<file path="src/rtl/mod3187_mul_prefold_if.sv">
// Handshake bundle for the mod-3187 multiply/prefold front end.
// The upstream side supplies operand pairs, and the downstream side consumes folded products.
interface mod3187_mul_prefold_if #(
  parameter int W     = 12,
  parameter int OUT_W = 23
);
  logic             in_valid;
  logic             in_ready;
  logic [W-1:0]     a;
  logic [W-1:0]     b;
  logic             out_valid;
  logic             out_ready;
  logic [OUT_W-1:0] out_data;
  logic             out_err;

  // Producer / consumer view (testbench or surrounding logic)
  modport master (
    output in_valid, a, b, out_ready,
    input  in_ready, out_valid, out_data, out_err
  );

  // Block view
  modport slave (
    input  in_valid, a, b, out_ready,
    output in_ready, out_valid, out_data, out_err
  );
endinterface

</file>
<file path="src/rtl/mod3187_mul_prefold.sv">
// Two-stage modular-multiply front end for Q = 3187.
// Stage 1 forms the 24-bit product a*b. Stage 2 folds it once using 2^12 == 909 (mod Q).
// The folded value fits 23 bits and is congruent to a*b mod Q.
// Both stages are skid-free elastic registers: a stage loads when it is empty
// or when the stage after it is draining. The downstream ready therefore ripples
// combinationally back to in_ready, and in_valid never feeds in_ready.
module mod3187_mul_prefold #(
  parameter int Q     = 3187,
  parameter int W     = 12,
  parameter int FOLD  = 909,
  parameter int OUT_W = 23
) (
  input logic                   clk,
  input logic                   rst_n,
  mod3187_mul_prefold_if.slave  bus
);

  localparam int              PW     = 2 * W;
  localparam logic [W-1:0]    Q_W    = W'(Q);
  localparam logic [OUT_W-1:0] FOLD_W = OUT_W'(FOLD);

  // Stage 1: raw product plus operand-range flag
  logic             r_v1;
  logic [PW-1:0]    r_p1;
  logic             r_e1;

  // Stage 2: folded result presented to the consumer
  logic             r_out_valid;
  logic [OUT_W-1:0] r_out_data;
  logic             r_out_err;

  logic             w_s2_load;
  logic             w_s1_load;
  logic             w_accept;
  logic             w_err;
  logic [PW-1:0]    w_prod;
  logic [OUT_W-1:0] w_fold;

  assign w_s2_load = !r_out_valid || bus.out_ready;
  assign w_s1_load = !r_v1 || w_s2_load;
  assign w_accept  = bus.in_valid && w_s1_load;

  // Out-of-range operands are still multiplied. The flag travels with the item.
  assign w_err  = (bus.a >= Q_W) || (bus.b >= Q_W);
  assign w_prod = PW'(bus.a) * PW'(bus.b);

  // hi*909 + lo. The worst case with illegal operands (4094*909 + 4095) is still below 2^23.
  assign w_fold = OUT_W'(r_p1[PW-1:W]) * FOLD_W + OUT_W'(r_p1[W-1:0]);

  // Stage 1: capture the product on accept. Its data holds while the stage is idle or blocked.
  always_ff @(posedge clk or negedge rst_n) begin
    if (!rst_n) begin
      r_v1 <= 1'b0;
      r_p1 <= '0;
      r_e1 <= 1'b0;
    end else begin
      if (w_s1_load) begin
        r_v1 <= bus.in_valid;
      end
      if (w_accept) begin
        r_p1 <= w_prod;
        r_e1 <= w_err;
      end
    end
  end

  // Stage 2: fold on advance. Data only changes when a real item arrives, so bubbles keep the last value.
  always_ff @(posedge clk or negedge rst_n) begin
    if (!rst_n) begin
      r_out_valid <= 1'b0;
      r_out_data  <= '0;
      r_out_err   <= 1'b0;
    end else if (w_s2_load) begin
      r_out_valid <= r_v1;
      if (r_v1) begin
        r_out_data <= w_fold;
        r_out_err  <= r_e1;
      end
    end
  end

  assign bus.in_ready  = w_s1_load;
  assign bus.out_valid = r_out_valid;
  assign bus.out_data  = r_out_data;
  assign bus.out_err   = r_out_err;

endmodule
</file>
<file path="src/flat_wrapper.sv">
// flat-port wrapper written by rule: the top's interface ports become plain ports
module mod3187_mul_prefold_flat 
#(
  parameter int Q     = 3187,
  parameter int W     = 12,
  parameter int FOLD  = 909,
  parameter int OUT_W = 23
)
  (clk, rst_n, bus_in_valid, bus_a, bus_b, bus_out_ready, bus_in_ready, bus_out_valid, bus_out_data, bus_out_err);
  mod3187_mul_prefold_if #(.W(W), .OUT_W(OUT_W)) bus_i ();
  input logic clk;
  input logic rst_n;
  input wire logic [$bits(bus_i.in_valid)-1:0] bus_in_valid;
  input wire logic [$bits(bus_i.a)-1:0] bus_a;
  input wire logic [$bits(bus_i.b)-1:0] bus_b;
  input wire logic [$bits(bus_i.out_ready)-1:0] bus_out_ready;
  output wire logic [$bits(bus_i.in_ready)-1:0] bus_in_ready;
  output wire logic [$bits(bus_i.out_valid)-1:0] bus_out_valid;
  output wire logic [$bits(bus_i.out_data)-1:0] bus_out_data;
  output wire logic [$bits(bus_i.out_err)-1:0] bus_out_err;
  assign bus_i.in_valid = bus_in_valid;
  assign bus_i.a = bus_a;
  assign bus_i.b = bus_b;
  assign bus_i.out_ready = bus_out_ready;
  assign bus_in_ready = bus_i.in_ready;
  assign bus_out_valid = bus_i.out_valid;
  assign bus_out_data = bus_i.out_data;
  assign bus_out_err = bus_i.out_err;
  mod3187_mul_prefold #(.Q(Q), .W(W), .FOLD(FOLD), .OUT_W(OUT_W)) u_core (.clk(clk), .rst_n(rst_n), .bus(bus_i));
endmodule
</file>
<file path="config.mk">
export PLATFORM = ihp-sg13g2
export DESIGN_NAME = mod3187_mul_prefold_flat
export DESIGN_NICKNAME = d
export VERILOG_FILES = /design/src/rtl/mod3187_mul_prefold_if.sv /design/src/rtl/mod3187_mul_prefold.sv /design/src/flat_wrapper.sv
export SDC_FILE = /design/constraint.sdc
export NUM_CORES = 1
export LEC_CHECK = 0
export ABC_AREA = 1
export BUFFER_PORTS_ARGS = -buffer_cell sg13g2_buf_1
export CAP_MARGIN = 20
export CORE_ASPECT_RATIO = 1.75
export CORE_MARGIN = 20
export CORE_UTILIZATION = 60
export CTS_CLUSTER_SIZE = 8
export DETAILED_ROUTE_END_ITERATION = 10
export GPL_TIMING_DRIVEN = 0
export PLACE_DENSITY = 0.87
export SYNTH_ARGS = -nofsm -noshare
export SYNTH_HDL_FRONTEND = slang
export SYNTH_SLANG_ARGS = --single-unit
</file>
<file path="constraint.sdc">
create_clock -name clk -period 4.02 [get_ports clk]
set_input_delay 0.603 -clock clk [delete_from_list [all_inputs] [get_ports clk]]
set_output_delay 0.603 -clock clk [all_outputs]
set_load 0.01 [all_outputs]
</file>
<file path="ihp-sg13g2_excerpts/config.mk">
# Excerpt of ihp-sg13g2/config.mk
# A value set with ?= is a default, which the design's own settings replace.
export DONT_USE_CELLS += \
sg13g2_lgcp_1 \
sg13g2_sighold \
sg13g2_slgcp_1 \
sg13g2_dfrbp_2
export IO_PLACER_V ?= Metal2
export IO_PLACER_H ?= Metal3
export CORE_MARGIN ?= 17.5
export PLACE_DENSITY ?= 0.65
export MIN_ROUTING_LAYER    ?= Metal2
export MAX_ROUTING_LAYER    ?= Metal5
</file>
<file path="ihp-sg13g2_excerpts/tech.lef">
# Excerpt of ihp-sg13g2/lef/sg13g2_tech.lef
LAYER Metal2
  TYPE ROUTING ;
  DIRECTION VERTICAL ;
  PITCH 0.48 ;
  WIDTH 0.20 ;
END Metal2
LAYER Metal3
  TYPE ROUTING ;
  DIRECTION HORIZONTAL ;
  PITCH 0.42 ;
  WIDTH 0.20 ;
END Metal3
LAYER Metal4
  TYPE ROUTING ;
  DIRECTION VERTICAL ;
  PITCH 0.48 ;
  WIDTH 0.20 ;
END Metal4
LAYER Metal5
  TYPE ROUTING ;
  DIRECTION HORIZONTAL ;
  PITCH 0.42 ;
  WIDTH 0.20 ;
END Metal5
# Excerpt of ihp-sg13g2/lef/sg13g2_stdcell.lef
SITE CoreSite
  CLASS CORE ;
  SIZE 0.48 BY 3.78 ;
END CoreSite
</file>
<file path="ihp-sg13g2_excerpts/setRC.tcl">
# Excerpt of ihp-sg13g2/setRC.tcl
# kohm/um and pF/um, for estimates until the routed wires are extracted.
set_layer_rc -layer Metal2 -resistance 2.53519E-03 -capacitance 1.69121E-04
set_layer_rc -layer Metal3 -resistance 1.54329E-03 -capacitance 1.82832E-04
set_layer_rc -layer Metal4 -resistance 6.31424E-04 -capacitance 1.66454E-04
set_layer_rc -layer Metal5 -resistance 6.84051E-04 -capacitance 8.57431E-05
set_wire_rc -signal -resistance 2.07259E-03 -capacitance 1.73072E-04
set_wire_rc -clock -resistance 2.48603E-03 -capacitance 1.44812E-04
</file>
<file path="ihp-sg13g2_excerpts/cells.lib">
/* Parts of the Liberty data used for synthesis and timing (excerpt, values as in the source).
   Cells: for some kinds of gate, the type with the most total area after synthesis of run 1. It
   also covers part of the worst setup path after layout of run 1. Delay tables are given for some
   arcs of that path. Other cells, attributes and tables are omitted. */
/* ihp-sg13g2/lib/sg13g2_stdcell_typ_1p20V_25C.lib */
library (sg13g2_stdcell_typ_1p20V_25C) {
  delay_model : table_lookup;
  capacitive_load_unit (1,pf);
  leakage_power_unit : "1pW";
  time_unit : "1ns";
  voltage_unit : "1V";
  nom_temperature : 25;
  nom_voltage : 1.2;
  operating_conditions (sg13g2_stdcell_typ_1p20V_25C) {
    process : 1;
    temperature : 25;
    voltage : 1.2;
  }
  lu_table_template (TIMING_DELAY_7x7ds1) {
    variable_1 : input_net_transition;
    variable_2 : total_output_net_capacitance;
  }
  cell (sg13g2_a21oi_1) {
    area : 9.072;
    cell_leakage_power : 114.477;
    pin (Y) {
      direction : "output";
      function : "!((A1*A2)+B1)";
      max_capacitance : 0.3;
    }
    pin (A1) {
      direction : "input";
      capacitance : 0.00301392;
      rise_capacitance : 0.00298592;
      fall_capacitance : 0.00304192;
    }
    pin (A2) {
      direction : "input";
      capacitance : 0.00304949;
      rise_capacitance : 0.00309582;
      fall_capacitance : 0.00300316;
    }
    pin (B1) {
      direction : "input";
      capacitance : 0.00287829;
      rise_capacitance : 0.0029488;
      fall_capacitance : 0.00280779;
    }
  }
  cell (sg13g2_buf_8) {
    area : 23.5872;
    pin (X) {
      direction : "output";
      function : "A";
      max_capacitance : 2.4;
      timing () {
        related_pin : "A";
        timing_sense : positive_unate;
        timing_type : combinational;
        cell_rise (TIMING_DELAY_7x7ds1) {
          index_1 ("0.0186, 0.0966, 0.174, 0.3294, 0.6408, 1.263, 2.5074");
          index_2 ("0.001, 0.1872, 0.312, 0.5184, 0.864, 1.44, 2.4");
          values ( \
            "0.0558704, 0.128711, 0.172578, 0.244419, 0.365035, 0.565099, 0.898737", \
            "0.0936785, 0.167695, 0.211413, 0.283443, 0.403843, 0.604508, 0.938082", \
            "0.118276, 0.194256, 0.23788, 0.309986, 0.430223, 0.630608, 0.964049", \
            "0.153844, 0.234287, 0.277558, 0.348997, 0.468887, 0.668695, 1.00243", \
            "0.202884, 0.292883, 0.335451, 0.406911, 0.526009, 0.725633, 1.05896", \
            "0.269509, 0.377137, 0.419155, 0.489546, 0.608051, 0.806617, 1.13888", \
            "0.359444, 0.487487, 0.536873, 0.606497, 0.725066, 0.923544, 1.25452" \
          );
        }
      }
    }
    pin (A) {
      direction : "input";
      capacitance : 0.00856578;
      rise_capacitance : 0.00870885;
      fall_capacitance : 0.00842272;
    }
  }
  cell (sg13g2_dfrbpq_1) {
    area : 48.9888;
    cell_leakage_power : 510.516;
    pin (Q) {
      direction : "output";
      function : "IQ";
      max_capacitance : 0.3;
    }
    pin (CLK) {
      direction : "input";
      capacitance : 0.00276968;
      rise_capacitance : 0.00296935;
      fall_capacitance : 0.00253673;
    }
    pin (D) {
      direction : "input";
      capacitance : 0.00141962;
      rise_capacitance : 0.00140953;
      fall_capacitance : 0.00142972;
    }
    pin (RESET_B) {
      direction : "input";
      capacitance : 0.00508666;
      rise_capacitance : 0.00509659;
      fall_capacitance : 0.00507838;
    }
    ff (IQ,IQN) {
      clear : "RESET_B'";
      clocked_on : "CLK";
      next_state : "D";
    }
  }
  cell (sg13g2_nand2_1) {
    area : 7.2576;
    cell_leakage_power : 81.2456;
    pin (Y) {
      direction : "output";
      function : "!(A*B)";
      max_capacitance : 0.3;
    }
    pin (A) {
      direction : "input";
      capacitance : 0.00288593;
      rise_capacitance : 0.00292764;
      fall_capacitance : 0.00284422;
    }
    pin (B) {
      direction : "input";
      capacitance : 0.00297812;
      rise_capacitance : 0.00309603;
      fall_capacitance : 0.0028602;
    }
  }
  cell (sg13g2_nand2_2) {
    area : 10.8864;
    pin (Y) {
      direction : "output";
      function : "!(A*B)";
      max_capacitance : 0.6;
      timing () {
        related_pin : "A";
        timing_sense : negative_unate;
        timing_type : combinational;
        cell_fall (TIMING_DELAY_7x7ds1) {
          index_1 ("0.0186, 0.0966, 0.174, 0.3294, 0.6408, 1.263, 2.5074");
          index_2 ("0.001, 0.0468, 0.078, 0.1296, 0.216, 0.36, 0.6");
          values ( \
            "0.027759, 0.128487, 0.194985, 0.3049, 0.488909, 0.795165, 1.30555", \
            "0.0486642, 0.169885, 0.237191, 0.347275, 0.531201, 0.837848, 1.34838", \
            "0.0604594, 0.205843, 0.277278, 0.388975, 0.572965, 0.879277, 1.39052", \
            "0.0763355, 0.262417, 0.345925, 0.467489, 0.655471, 0.962134, 1.4726", \
            "0.099341, 0.346731, 0.452737, 0.598365, 0.809961, 1.12933, 1.64114", \
            "0.131764, 0.467953, 0.607116, 0.796369, 1.05556, 1.42464, 1.97195", \
            "0.178595, 0.631576, 0.82412, 1.07624, 1.41814, 1.88283, 2.53313" \
          );
        }
      }
    }
    pin (A) {
      direction : "input";
      capacitance : 0.00559162;
      rise_capacitance : 0.00568422;
      fall_capacitance : 0.00549903;
    }
    pin (B) {
      direction : "input";
      capacitance : 0.00571313;
      rise_capacitance : 0.00595231;
      fall_capacitance : 0.00547395;
    }
  }
  cell (sg13g2_nor2_1) {
    area : 7.2576;
    cell_leakage_power : 82.9235;
    pin (Y) {
      direction : "output";
      function : "!(A+B)";
      max_capacitance : 0.3;
    }
    pin (A) {
      direction : "input";
      capacitance : 0.00304068;
      rise_capacitance : 0.00301218;
      fall_capacitance : 0.00306918;
    }
    pin (B) {
      direction : "input";
      capacitance : 0.00291906;
      rise_capacitance : 0.00299277;
      fall_capacitance : 0.00284534;
    }
  }
  cell (sg13g2_xnor2_1) {
    area : 14.5152;
    cell_leakage_power : 194.767;
    pin (Y) {
      direction : "output";
      function : "!(A^B)";
      max_capacitance : 0.3;
    }
    pin (A) {
      direction : "input";
      capacitance : 0.00562179;
      rise_capacitance : 0.00565498;
      fall_capacitance : 0.0055886;
    }
    pin (B) {
      direction : "input";
      capacitance : 0.00508831;
      rise_capacitance : 0.00510961;
      fall_capacitance : 0.00506701;
    }
  }
}
</file>
[The excerpt's cells in the synthesized netlist of run 1]
Cells by type
  nand2_1: number 405, total area 2939.3 sq um
  xnor2_1: number 191, total area 2772.4 sq um
  dfrbpq_1: number 50, total area 2449.4 sq um
  nor2_1: number 195, total area 1415.2 sq um
  a21oi_1: number 127, total area 1152.1 sq um
  buf_8: number 27, total area 636.9 sq um
  nand2_2: number 51, total area 555.2 sq um
  other types (27): number 725, total area 6881.3 sq um
  total: number 1771, total area 18801.9 sq um

[Slew, load and delay along the final worst setup path of run 1]
Extracted parasitics: loads include the wires, and delays are computed at the effective capacitance, not at the whole load.
Start of the path
  path kind: input to register
  input arrival: 0.6030 ns
Arcs
  buf_8: timing arc A to X, edge in and out rise to rise, wire delay to the input 0.0001 ns, input slew 0.0002 ns, load capacitance 0.0308 pF, arc delay 0.0585 ns, output arrival 0.6616 ns
  buf_8: timing arc A to X, edge in and out rise to rise, wire delay to the input 0.0001 ns, input slew 0.0271 ns, load capacitance 0.0251 pF, arc delay 0.0693 ns, output arrival 0.7310 ns
  buf_1: timing arc A to X, edge in and out rise to rise, wire delay to the input 0.0000 ns, input slew 0.0257 ns, load capacitance 0.0618 pF, arc delay 0.2251 ns, output arrival 0.9561 ns
  nand2_1: timing arc A to Y, edge in and out rise to fall, wire delay to the input 0.0002 ns, input slew 0.2557 ns, load capacitance 0.0141 pF, arc delay 0.1659 ns, output arrival 1.1223 ns
  xnor2_1: timing arc A to Y, edge in and out fall to rise, wire delay to the input 0.0001 ns, input slew 0.1322 ns, load capacitance 0.0145 pF, arc delay 0.1749 ns, output arrival 1.2972 ns
  xnor2_1: timing arc B to Y, edge in and out rise to rise, wire delay to the input 0.0002 ns, input slew 0.1502 ns, load capacitance 0.0115 pF, arc delay 0.1587 ns, output arrival 1.4561 ns
  nand2b_2: timing arc B to Y, edge in and out rise to fall, wire delay to the input 0.0002 ns, input slew 0.1353 ns, load capacitance 0.0209 pF, arc delay 0.1125 ns, output arrival 1.5688 ns
  nand3_1: timing arc A to Y, edge in and out fall to rise, wire delay to the input 0.0002 ns, input slew 0.0901 ns, load capacitance 0.0048 pF, arc delay 0.0609 ns, output arrival 1.6300 ns
  buf_2: timing arc A to X, edge in and out rise to rise, wire delay to the input 0.0001 ns, input slew 0.0553 ns, load capacitance 0.0298 pF, arc delay 0.1180 ns, output arrival 1.7480 ns
  nand2_1: timing arc B to Y, edge in and out rise to fall, wire delay to the input 0.0003 ns, input slew 0.0706 ns, load capacitance 0.0034 pF, arc delay 0.0623 ns, output arrival 1.8106 ns
  nand2_1: timing arc A to Y, edge in and out fall to rise, wire delay to the input 0.0000 ns, input slew 0.0372 ns, load capacitance 0.0088 pF, arc delay 0.0519 ns, output arrival 1.8625 ns
  nand2_1: timing arc A to Y, edge in and out rise to fall, wire delay to the input 0.0001 ns, input slew 0.0634 ns, load capacitance 0.0121 pF, arc delay 0.0951 ns, output arrival 1.9578 ns
  [12 not listed]
  nand2_2: timing arc A to Y, edge in and out fall to rise, wire delay to the input 0.0000 ns, input slew 0.0519 ns, load capacitance 0.0083 pF, arc delay 0.0406 ns, output arrival 3.1428 ns
  nand3_1: timing arc A to Y, edge in and out rise to fall, wire delay to the input 0.0001 ns, input slew 0.0332 ns, load capacitance 0.0060 pF, arc delay 0.0792 ns, output arrival 3.2221 ns
  nand2_2: timing arc A to Y, edge in and out fall to rise, wire delay to the input 0.0000 ns, input slew 0.0746 ns, load capacitance 0.0135 pF, arc delay 0.0564 ns, output arrival 3.2786 ns
  nand2_2: timing arc A to Y, edge in and out rise to fall, wire delay to the input 0.0001 ns, input slew 0.0457 ns, load capacitance 0.0062 pF, arc delay 0.0472 ns, output arrival 3.3260 ns
  nand2_2: timing arc A to Y, edge in and out fall to rise, wire delay to the input 0.0000 ns, input slew 0.0364 ns, load capacitance 0.0105 pF, arc delay 0.0396 ns, output arrival 3.3656 ns
  nand2_1: timing arc A to Y, edge in and out rise to fall, wire delay to the input 0.0000 ns, input slew 0.0418 ns, load capacitance 0.0034 pF, arc delay 0.0475 ns, output arrival 3.4131 ns
  nand2_1: timing arc A to Y, edge in and out fall to rise, wire delay to the input 0.0000 ns, input slew 0.0466 ns, load capacitance 0.0073 pF, arc delay 0.0503 ns, output arrival 3.4634 ns
  nand2_2: timing arc A to Y, edge in and out rise to fall, wire delay to the input 0.0000 ns, input slew 0.0475 ns, load capacitance 0.0082 pF, arc delay 0.0526 ns, output arrival 3.5161 ns
  nand2_1: timing arc A to Y, edge in and out fall to rise, wire delay to the input 0.0000 ns, input slew 0.0534 ns, load capacitance 0.0036 pF, arc delay 0.0407 ns, output arrival 3.5568 ns
  nand2_1: timing arc A to Y, edge in and out rise to fall, wire delay to the input 0.0000 ns, input slew 0.0479 ns, load capacitance 0.0040 pF, arc delay 0.0522 ns, output arrival 3.6091 ns
  nand3_1: timing arc A to Y, edge in and out fall to rise, wire delay to the input 0.0000 ns, input slew 0.0430 ns, load capacitance 0.0036 pF, arc delay 0.0410 ns, output arrival 3.6501 ns
  nand2_1: timing arc A to Y, edge in and out rise to fall, wire delay to the input 0.0000 ns, input slew 0.0568 ns, load capacitance 0.0028 pF, arc delay 0.0494 ns, output arrival 3.6995 ns
End of the path
  arrival: 3.6995 ns
  data required time: 4.0842 ns
  slack: 0.3847 ns

==> results.txt, run 1 <==
Routed len/inst: 19.4 µm
Mapped Area: 18800 µm²
H-tree Lvls: 3
Crit-path max cell delay: 0.23 ns
RSZ-0062 raised after global routing: false
Critical Path End Type: register
Drt first pass iters: 5
Inst Count DP: 1846
Worst path arrival time: 3.70 ns
Crit path required time: 4.08 ns
Rel. slew slack: 89.7%
Die Y: 274 µm
Initial antenna violation count: 0
Final min period: 3.64 ns
DR DRC count: 0
Sequential area share after synthesis: 13.0%
First-pass GRT wire length: 57.7 mm
Clock transition at the registers of the reported paths: 0.03 ns
Synth Area per Inst: 10.6 µm²
Worst-Margin Slew: 0.259 ns
Crit path launch type: input pin
Ys Warns: 1
Post-CTS Setup Bufs: 0
CTS Buffer Depth: 2
Fmax: 0.275 GHz
Main area contributors after synthesis: nand2_1, xnor2_1, dfrbpq_1, xor2_1, nor2_1
Fin. Hold Viols: 0
Seq cells post-synth: 50
Post-CTS sizing: 0
Fin. max-slew vios: 0
GRT Util Overall: 10.2%
Row cnt: 61
Hold path startpoint: u_core.bus.out_data[21]
WL final: 36.1 mm
Final #Nets: 1885
Detail Placement HPWL: 32.3 mm
Unique masters post-synth: 34
Max cap viols: 0
Reg2Reg Depth: 34
Top_reg_cell synth: dfrbpq_1
Full die area: 47700 µm²
Core area: 30800 µm²
CP dominant cell by count: nand2_1
Largest net degree at the start of global routing: 9
Area share of the leading cell type in the synthesized netlist: 15.6%
Layout cell share with drive strength beyond 1: 7.95%
Antenna cells: 0
WHS Path Cells: 2
Final Non-Filler Cells: 1861
Crit Path Max Fanout: 8
Crit share post-route: 90.4%
Crit path from: bus_a[2]
Syn Nets: 1799
Status: finished clean
Routed Antenna Nets: 0
Clock skew: 0.00240 ns
Setup violations, final: 0
CTS Buf Count: 9
Via/cell ratio: 5.61
Die Wd: 174 µm
Cts hold-fix bufs: 0
Yosys top cell by area: nand2_1
CTS root buf: buf_8
Post-Synthesis Cells: 1771
Max-fanout violation count: 0
Worst skew pair latency: 0.18 ns
Total number of vias: 10400
Critical path's slowest cell: buf_1
Hold Crit Class: register to register
Well tap count: 0
P&R area growth vs syn: 4.20%
Min Hold Slack: 0.298 ns
Setup TNS: 0 ns
GPL Wtd Cong: 0.516
Setup CP Type: input pin to register
Grt ovf: 0
Num Clock Sinks: 50
Initial Utilization: 61.1%
Vias in the first global route: 9534
DRT iter0 DRCs: 539
IO buf count: 28
TritonCTS clock tree: built
Critical R2R Launch: u_core.r_p1[13]
Top Ports: 54
## worst paths after layout
| check | end | slack (ns) |
|---|---|---|
| worst max-delay path | u_core.r_p1[22] | 0.38 |
| worst min-delay path | u_core.bus.out_data[21] | 0.30 |
| worst max register to register | u_core.bus.out_data[20] | 0.59 |
| worst min register to register | u_core.bus.out_data[21] | 0.30 |
| max in group asynchronous | u_core.r_p1[21] | 2.67 |
| min in group asynchronous | u_core.bus.out_data[16] | 0.79 |
## registers in the layout, summed over array words and instances (netlist names)
signal and count:
u_core.bus.out_err 1, u_core.r_p1 24, u_core.r_v1 1, u_core.bus.out_valid 1
u_core.r_e1 1, u_core.bus.out_data 22
## per-stage QoR
stage / setup WS, ns / utilization, % / instance area, µm²
after floorplan: 0.888 / - / 18800
final: 0.385 / 63.7 / 19600
after global routing: 0.130 / 63.7 / 19600
after detailed placement: 0.245 / 62.9 / 19300
after global placement: 0.614 / 61.8 / 19000
after CTS: 0.445 / 63.7 / 19600
## synth_stat cells (4+ instances only)
cell / count
nand4_1: 4
xnor2_1: 191
a21oi_2: 7
a21o_1: 9
and2_1: 35
nand2_2: 51
buf_8: 27
inv_1: 206
nand2b_1: 59
dfrbpq_1: 50
nor3_1: 4
a22oi_1: 18
o21ai_1: 48
buf_4: 15
nand2_1: 405
a21oi_1: 127
inv_2: 5
buf_1: 17
buf_2: 19
nor2b_1: 42
nand3_1: 80
or2_1: 5
nor2_1: 195
xor2_1: 132
## cell type report
class	instances	area, µm²
multi-input combinational	1425	13800
inverter	214	1210
sequential	50	2450
clock inverter	6	32.7
fill	1796	11200
buffer	81	1290
clock buffer	9	212
tie	1	7.26
timing repair buffer	75	544
## routing by layer
metal	vias up	GRT usage [%]	wire [µm]
Metal1	5626	-	-
Metal2	4309	29.8	19900
Metal3	509	10.6	10400
Metal4	4	3.21	5840
Metal5	-	0	16
## worst max-delay path: cells and delay by family
kind	cells	cell delay, ns
AO/OA/AOI/OAI	3	0.36
XOR/XNOR	4	0.67
buffers and inverters	4	0.48
AND/OR/NAND/NOR	25	1.58
## cells by family (layout without fill, tap and decap cells)
kind of cell    Yosys count  in the layout  share of synthesized area [%]
compound gates          209            209                           10.6
xor+xnor                323            323                           24.9
buf+inv                 295            385                           13.3
flops                    50             50                           13.0
other cells               1              1                         0.0386
simple gates            893            893                           38.1
## cells in the final DEF, fill, tap and decap left out, drive strengths merged
cell / synthesis / routed
a21oi: 134 / 134
nand2b: 62 / 62
xor2: 132 / 132
dfrbpq: 50 / 50
nor4: 1 / 1
xnor2: 191 / 191
nor2: 198 / 198
o21ai: 48 / 48
nand3b: 3 / 3
tielo: 1 / 1
buf: 81 / 165
nand3: 80 / 80
nor3: 5 / 5
nand2: 456 / 456
and2: 35 / 35
a22oi: 18 / 18
nor2b: 42 / 42
inv: 214 / 220
or2: 7 / 7
nand4: 4 / 4
a21o: 9 / 9
Power of run 1 is left out: the tool's default activity adds up to more than one toggle a clock period on the data nets, which glitch-free logic cannot reach.
==> run 2, diff against run 1 <==
==> constraint.sdc (replaced) <==
create_clock -name clk -period 4.02 [get_ports clk]
set_input_delay 0 -clock clk [delete_from_list [all_inputs] [get_ports clk]]
set_output_delay 0 -clock clk [all_outputs]
set_load 0.01 [all_outputs]
==> run 2 against run 1 <==
Net effect: register-to-register slack about the same; non-clock buffer count increased by 1; largest cell class unchanged; flip-flop and latch count unchanged; fmax increased by 6.4%; routed wire length increased by 0.30%; clock skew about the same; global-route usage unchanged; critical path type is now register to register; critical path depth decreased by 2.
==> results.txt, run 2 (synthesis results as in run 1) <==
Most common library cell in the layout ignoring fill and taps: nand2_1
Worst-Margin Slew: 0.264 ns (+0.00536 ns)
Setup violations, final: 0 (unchanged)
Hold endpoint: u_core.bus.out_valid
Num Clock Sinks: 50 (unchanged)
GPL Wtd Cong: 0.516 (unchanged)
Crit share post-route: 85.0% (-5.4 points)
Setup CP Type: register to register
DR DRC count: 0 (unchanged)
Clock skew: 0.00264 ns (+0.000243 ns)
Largest net degree at the start of global routing: 9 (unchanged)
Full die area: 47700 µm² (unchanged)
Crit Path Max Fanout: 8 (unchanged)
Fin. Hold Viols: 0 (unchanged)
Critical R2R Launch: u_core.r_p1[13]
Delay-heaviest family, CP: simple AND/OR/NAND/NOR gates
DRT iter0 DRCs: 515 (-4.5%)
Fin. max-slew vios: 0 (unchanged)
Fmax: 0.293 GHz (+6.4%)
Reg2Reg Depth: 34 (unchanged)
Hold Crit Class: input pin to register
Final #Nets: 1886 (+0.053%)
Total number of vias: 10500 (+0.25%)
Worst path arrival time: 3.48 ns (-0.22 ns)
IO buf count: 28 (unchanged)
Max-fanout violation count: 0 (unchanged)
TritonCTS clock tree: built
Grt ovf: 0 (unchanged)
Post-CTS Setup Bufs: 0 (unchanged)
WHS Path Cells: 3 (+1)
Initial antenna violation count: 0 (unchanged)
Layout cell share with drive strength beyond 1: 7.95% (about the same)
Worst skew pair latency: 0.18 ns (about the same)
H-tree Lvls: 3 (unchanged)
WL final: 36.2 mm (+0.30%)
Final min period: 3.42 ns (-0.217 ns)
Vias in the first global route: 9537 (+0.031%)
Crit path launch type: register
Critical Path End Type: register
Critical path's slowest cell: dfrbpq_1
Crit-path max cell delay: 0.21 ns (-0.02 ns)
Setup TNS: 0 ns (unchanged)
Routed len/inst: 19.5 µm (+0.25%)
Drt first pass iters: 4 (-1)
Die Wd: 174 µm (unchanged)
Initial Utilization: 61.1% (unchanged)
Row cnt: 61 (unchanged)
Crit path required time: 4.08 ns (about the same)
CTS Buffer Depth: 2 (unchanged)
Status: finished clean
Antenna cells: 0 (unchanged)
R2R Setup Slk: 0.60 ns (about the same)
Well tap count: 0 (unchanged)
RSZ-0062 raised after global routing: false
Max FFs per register: 24 (unchanged)
Detail Placement HPWL: 32.3 mm (unchanged)
End of the worst register-to-register path: u_core.bus.out_data[20]
Core area: 30800 µm² (unchanged)
First-pass GRT wire length: 57.7 mm (about the same)
Via/cell ratio: 5.63 (+0.20%)
P&R area growth vs syn: 4.28% (about the same)
Die Y: 274 µm (unchanged)
Top reg by flops: u_core.r_p1
CTS Buf Count: 9 (unchanged)
Rel. slew slack: 89.5% (-0.21 points)
CTS root buf: buf_8
Clock transition at the registers of the reported paths: 0.03 ns (about the same)
Worst path bufs/invs: 2 (-2)
Hold path startpoint: bus_out_ready
GRT Util Overall: 10.2% (unchanged)
Top Ports: 54 (unchanged)
Most frequent cells in the layout: nand2_1, inv_1, nor2_1
Routed Antenna Nets: 0 (unchanged)
Max cap viols: 0 (unchanged)
[run 2: changes by cell type in the layout (fill, tap and decap cells not counted), sizes merged]
cell,before,now
dlygate4sd3,0,1
[run 2: layout make-up]
type	instances	area (µm²)
clock inverter	6	32.7
buffer	81	1290
inverter	214	1210
timing repair buffer	76	561
sequential	50	2450
tie	1	7.26
multi-input combinational	1425	13800
fill	1795	11200
clock buffer	9	212
[run 2: per-stage QoR]
step | instances | instance area, µm² | hold slack [ns] | util, % | setup WS (ns)
detailed placement | 1846 | 19300 | 0.175 | 62.9 | 0.641
global placement | 1799 | 19000 | 0.175 | 61.8 | 1.01
global route | 1862 | 19600 | 0.0195 | 63.7 | 0.273
CTS | 1862 | 19600 | 0.0234 | 63.7 | 0.604
finish | 1862 | 19600 | 0.0377 | 63.7 | 0.602
floorplan | 1771 | 18800 | 0.0970 | - | 1.29
[run 2: routing by layer]
| layer | vias to the layer above | routed length [µm] | share of wire (%) | track usage, % |
|---|---|---|---|---|
| Metal5 | - | 17 | 0.047 | 0 |
| Metal1 | 5628 | - | - | - |
| Metal2 | 4319 | 19800 | 55 | 29.8 |
| Metal4 | 12 | 5860 | 16 | 3.21 |
| Metal3 | 515 | 10500 | 29 | 10.6 |
[run 2: worst max path at each step]
| stage | start | endpoint | slack (ns) | cells after the start |
|---|---|---|---|---|
| CTS | u_core.r_p1[13] | u_core.bus.out_data[20] | 0.60 | 33 |
| detailed placement | u_core.r_p1[13] | u_core.bus.out_data[20] | 0.64 | 33 |
| finish | u_core.r_p1[13] | u_core.bus.out_data[20] | 0.60 | 34 |
| global placement | u_core.r_p1[14] | u_core.bus.out_data[20] | 1.01 | 32 |
| global route | u_core.r_p1[13] | u_core.bus.out_data[20] | 0.27 | 32 |
| floorplan | u_core.r_p1[12] | u_core.bus.out_data[20] | 1.29 | 31 |
[run 2: repair_timing]
action / 4_1_cts / 5_1_grt
resized for setup: 0 / 0
endpoints found under the setup margin: 0 / 0
hold buffers: 1 / 0
endpoints found under the hold margin: 1 / 0
[run 2: tightest hold or removal path, cell delays in order]
cell and delay [ns]:
buf_1 0.05, nand2b_1 0.08, nand2_1 0.05
Power of run 2 is left out for the same reason.
==> run 3, diff against run 2 <==
CORE_ASPECT_RATIO = not set   (was 1.75)
GPL_TIMING_DRIVEN = 1   (was 0)
==> run 3 against run 2 <==
Net effect: clock-buffer cell count unchanged; setup slack improved by 0.27 ns; flip-flop and latch count unchanged; cell count decreased by 2.8%; register-to-register slack improved by 0.27 ns; critical path depth decreased by 4; via count decreased by 4.7%; utilization decreased by 3.4 points; critical path type unchanged.
==> results.txt, run 3 (synthesis results as in run 1) <==
Layout cell share with drive strength beyond 1: 4.64% (-3.3 points)
CP dominant cell by count: nand2_2
Crit-path max cell delay: 0.38 ns (+0.17 ns)
Metal4 wire length: 1.34 mm (-77%)
Worst skew pair latency: 0.18 ns (about the same)
Most frequent cells in the layout: nand2_1, inv_1, nor2_1
Worst-Margin Slew: 0.319 ns (+0.0545 ns)
Initial antenna violation count: 0 (unchanged)
Full die area: 47100 µm² (-1.2%)
Register area: 2450 µm² (unchanged)
Clock skew: 0.00204 ns (-0.000602 ns)
Max cap viols: 0 (unchanged)
RSZ-0062 raised after global routing: false
Core area: 30700 µm² (-0.18%)
Crit share post-route: 78.3% (-6.7 points)
Delay-heaviest family, CP: simple AND/OR/NAND/NOR gates
R2R Setup Slk: 0.87 ns (+0.27 ns)
Fmax: 0.318 GHz (+8.5%)
Top Ports: 54 (unchanged)
Row cnt: 46 (-25%)
Vias in the first global route: 9665 (+1.3%)
Top reg by flops: u_core.r_p1
GRT Util Overall: 8.60% (-1.6 points)
Setup CP Type: register to register
Clock transition at the registers of the reported paths: 0.03 ns (about the same)
Detail Placement HPWL: 26.4 mm (-18%)
Max-fanout violation count: 0 (unchanged)
Multi-input logic area: 13800 µm² (unchanged)
Routed len/inst: 16.7 µm (-14%)
DRT iter0 DRCs: 459 (-11%)
IO buf count: 52 (+86%)
CTS Buffer Depth: 2 (unchanged)
Status: finished clean
P&R area growth vs syn: -1.48%
Num Clock Sinks: 50 (unchanged)
Setup WS pre-CTS: 0.892 ns (+0.251 ns)
CTS root buf: buf_8
Well tap count: 0 (unchanged)
Setup ws final: 0.871 ns (+0.269 ns)
Drt first pass iters: 4 (unchanged)
Max FFs per register: 24 (unchanged)
Total number of vias: 9982 (-4.7%)
Setup violations, final: 0 (unchanged)
Fin. Hold Viols: 0 (unchanged)
Via/cell ratio: 5.52 (-1.9%)
CTS Buf Count: 9 (unchanged)
Antenna cells: 0 (unchanged)
Critical path's slowest cell: dfrbpq_1
Metal2 WL: 16.5 mm (-17%)
Final min period: 3.15 ns (-0.269 ns)
Hold Crit Class: input pin to register
Initial Utilization: 61.2% (+0.11 points)
H-tree Lvls: 3 (unchanged)
WL final: 30.3 mm (-16%)
Worst path bufs/invs: 0 (-2)
Die Wd: 217 µm (+25%)
WL Metal3: 12.5 mm (+19%)
Grt ovf: 0 (unchanged)
Crit path required time: 4.08 ns (about the same)
Util after Layout: 60.3% (-3.4 points)
Worst path arrival time: 3.21 ns (-0.27 ns)
Post-CTS Setup Bufs: 0 (unchanged)
Crit path launch type: register
DR DRC count: 0 (unchanged)
First-pass GRT wire length: 51.8 mm (-10%)
Filler cells: 1833 (+2.1%)
Final #Nets: 1833 (-2.8%)
Critical Path End Type: register
TritonCTS clock tree: built
Crit Path Max Fanout: 8 (unchanged)
Most common library cell in the layout ignoring fill and taps: nand2_1
Routed Antenna Nets: 0 (unchanged)
Fin. max-slew vios: 0 (unchanged)
Die Y: 217 µm (-21%)
Largest net degree at the start of global routing: 9 (unchanged)
Setup TNS: 0 ns (unchanged)
Rel. slew slack: 87.3% (-2.2 points)
GPL Wtd Cong: 0.539 (+4.5%)
## run 3: changes by cell type in the layout (fill, tap and decap cells not counted), sizes merged
cell	previous run	this run
buf	165	112
## run 3: per-layer routing
metal	GRT usage, %	vias up	share of wire, %
Metal5	0	-	0
Metal4	0.336	0	4.4
Metal3	12.8	224	41
Metal2	22.3	4256	54
Metal1	-	5502	-
## run 3: cell type report
class,instances,area share [%]
Clock buffer,9,1.15
Clock inverter,6,0.176
Inverter,214,6.55
Multi-Input combinational cell,1425,74.7
Sequential cell,50,13.2
Tie cell,1,0.0392
Timing Repair Buffer,104,4.12
## run 3: tightest hold or removal path, delay by kind of cell
kind | cells | cell delay (ns)
buffers and inverters | 1 | 0.05
AND/OR/NAND/NOR | 2 | 0.12
## run 3: through the flow
step	hold WS, ns	cells	instance area (µm²)
2_1_floorplan	0.0970	1771	18800
6_report	0.0303	1809	18500
5_1_grt	0.0193	1809	18500
3_3_place_gp	0.170	1793	18300
3_5_place_dp	0.182	1793	18300
4_1_cts	0.0169	1809	18500
## run 3: repair_timing
item | 4_1_cts | 5_1_grt
hold buffers | 1 | 0
gates resized for setup | 0 | 0
endpoints found under the hold margin | 1 | 0
## run 3: path summary, 6_finish.rpt
path	start	depth (start not counted)	endpoint
setup reg to reg	u_core.r_p1[12]	30	u_core.bus.out_data[20]
hold reg to reg	u_core.bus.out_err	2	u_core.bus.out_err
setup / recovery	u_core.r_p1[12]	30	u_core.bus.out_data[20]
hold / removal	bus_out_ready	3	u_core.bus.out_valid
max in group asynchronous	rst_n	4	u_core.r_p1[0]
min in group asynchronous	rst_n	1	u_core.bus.out_data[15]
Power of run 3 is left out for the same reason.
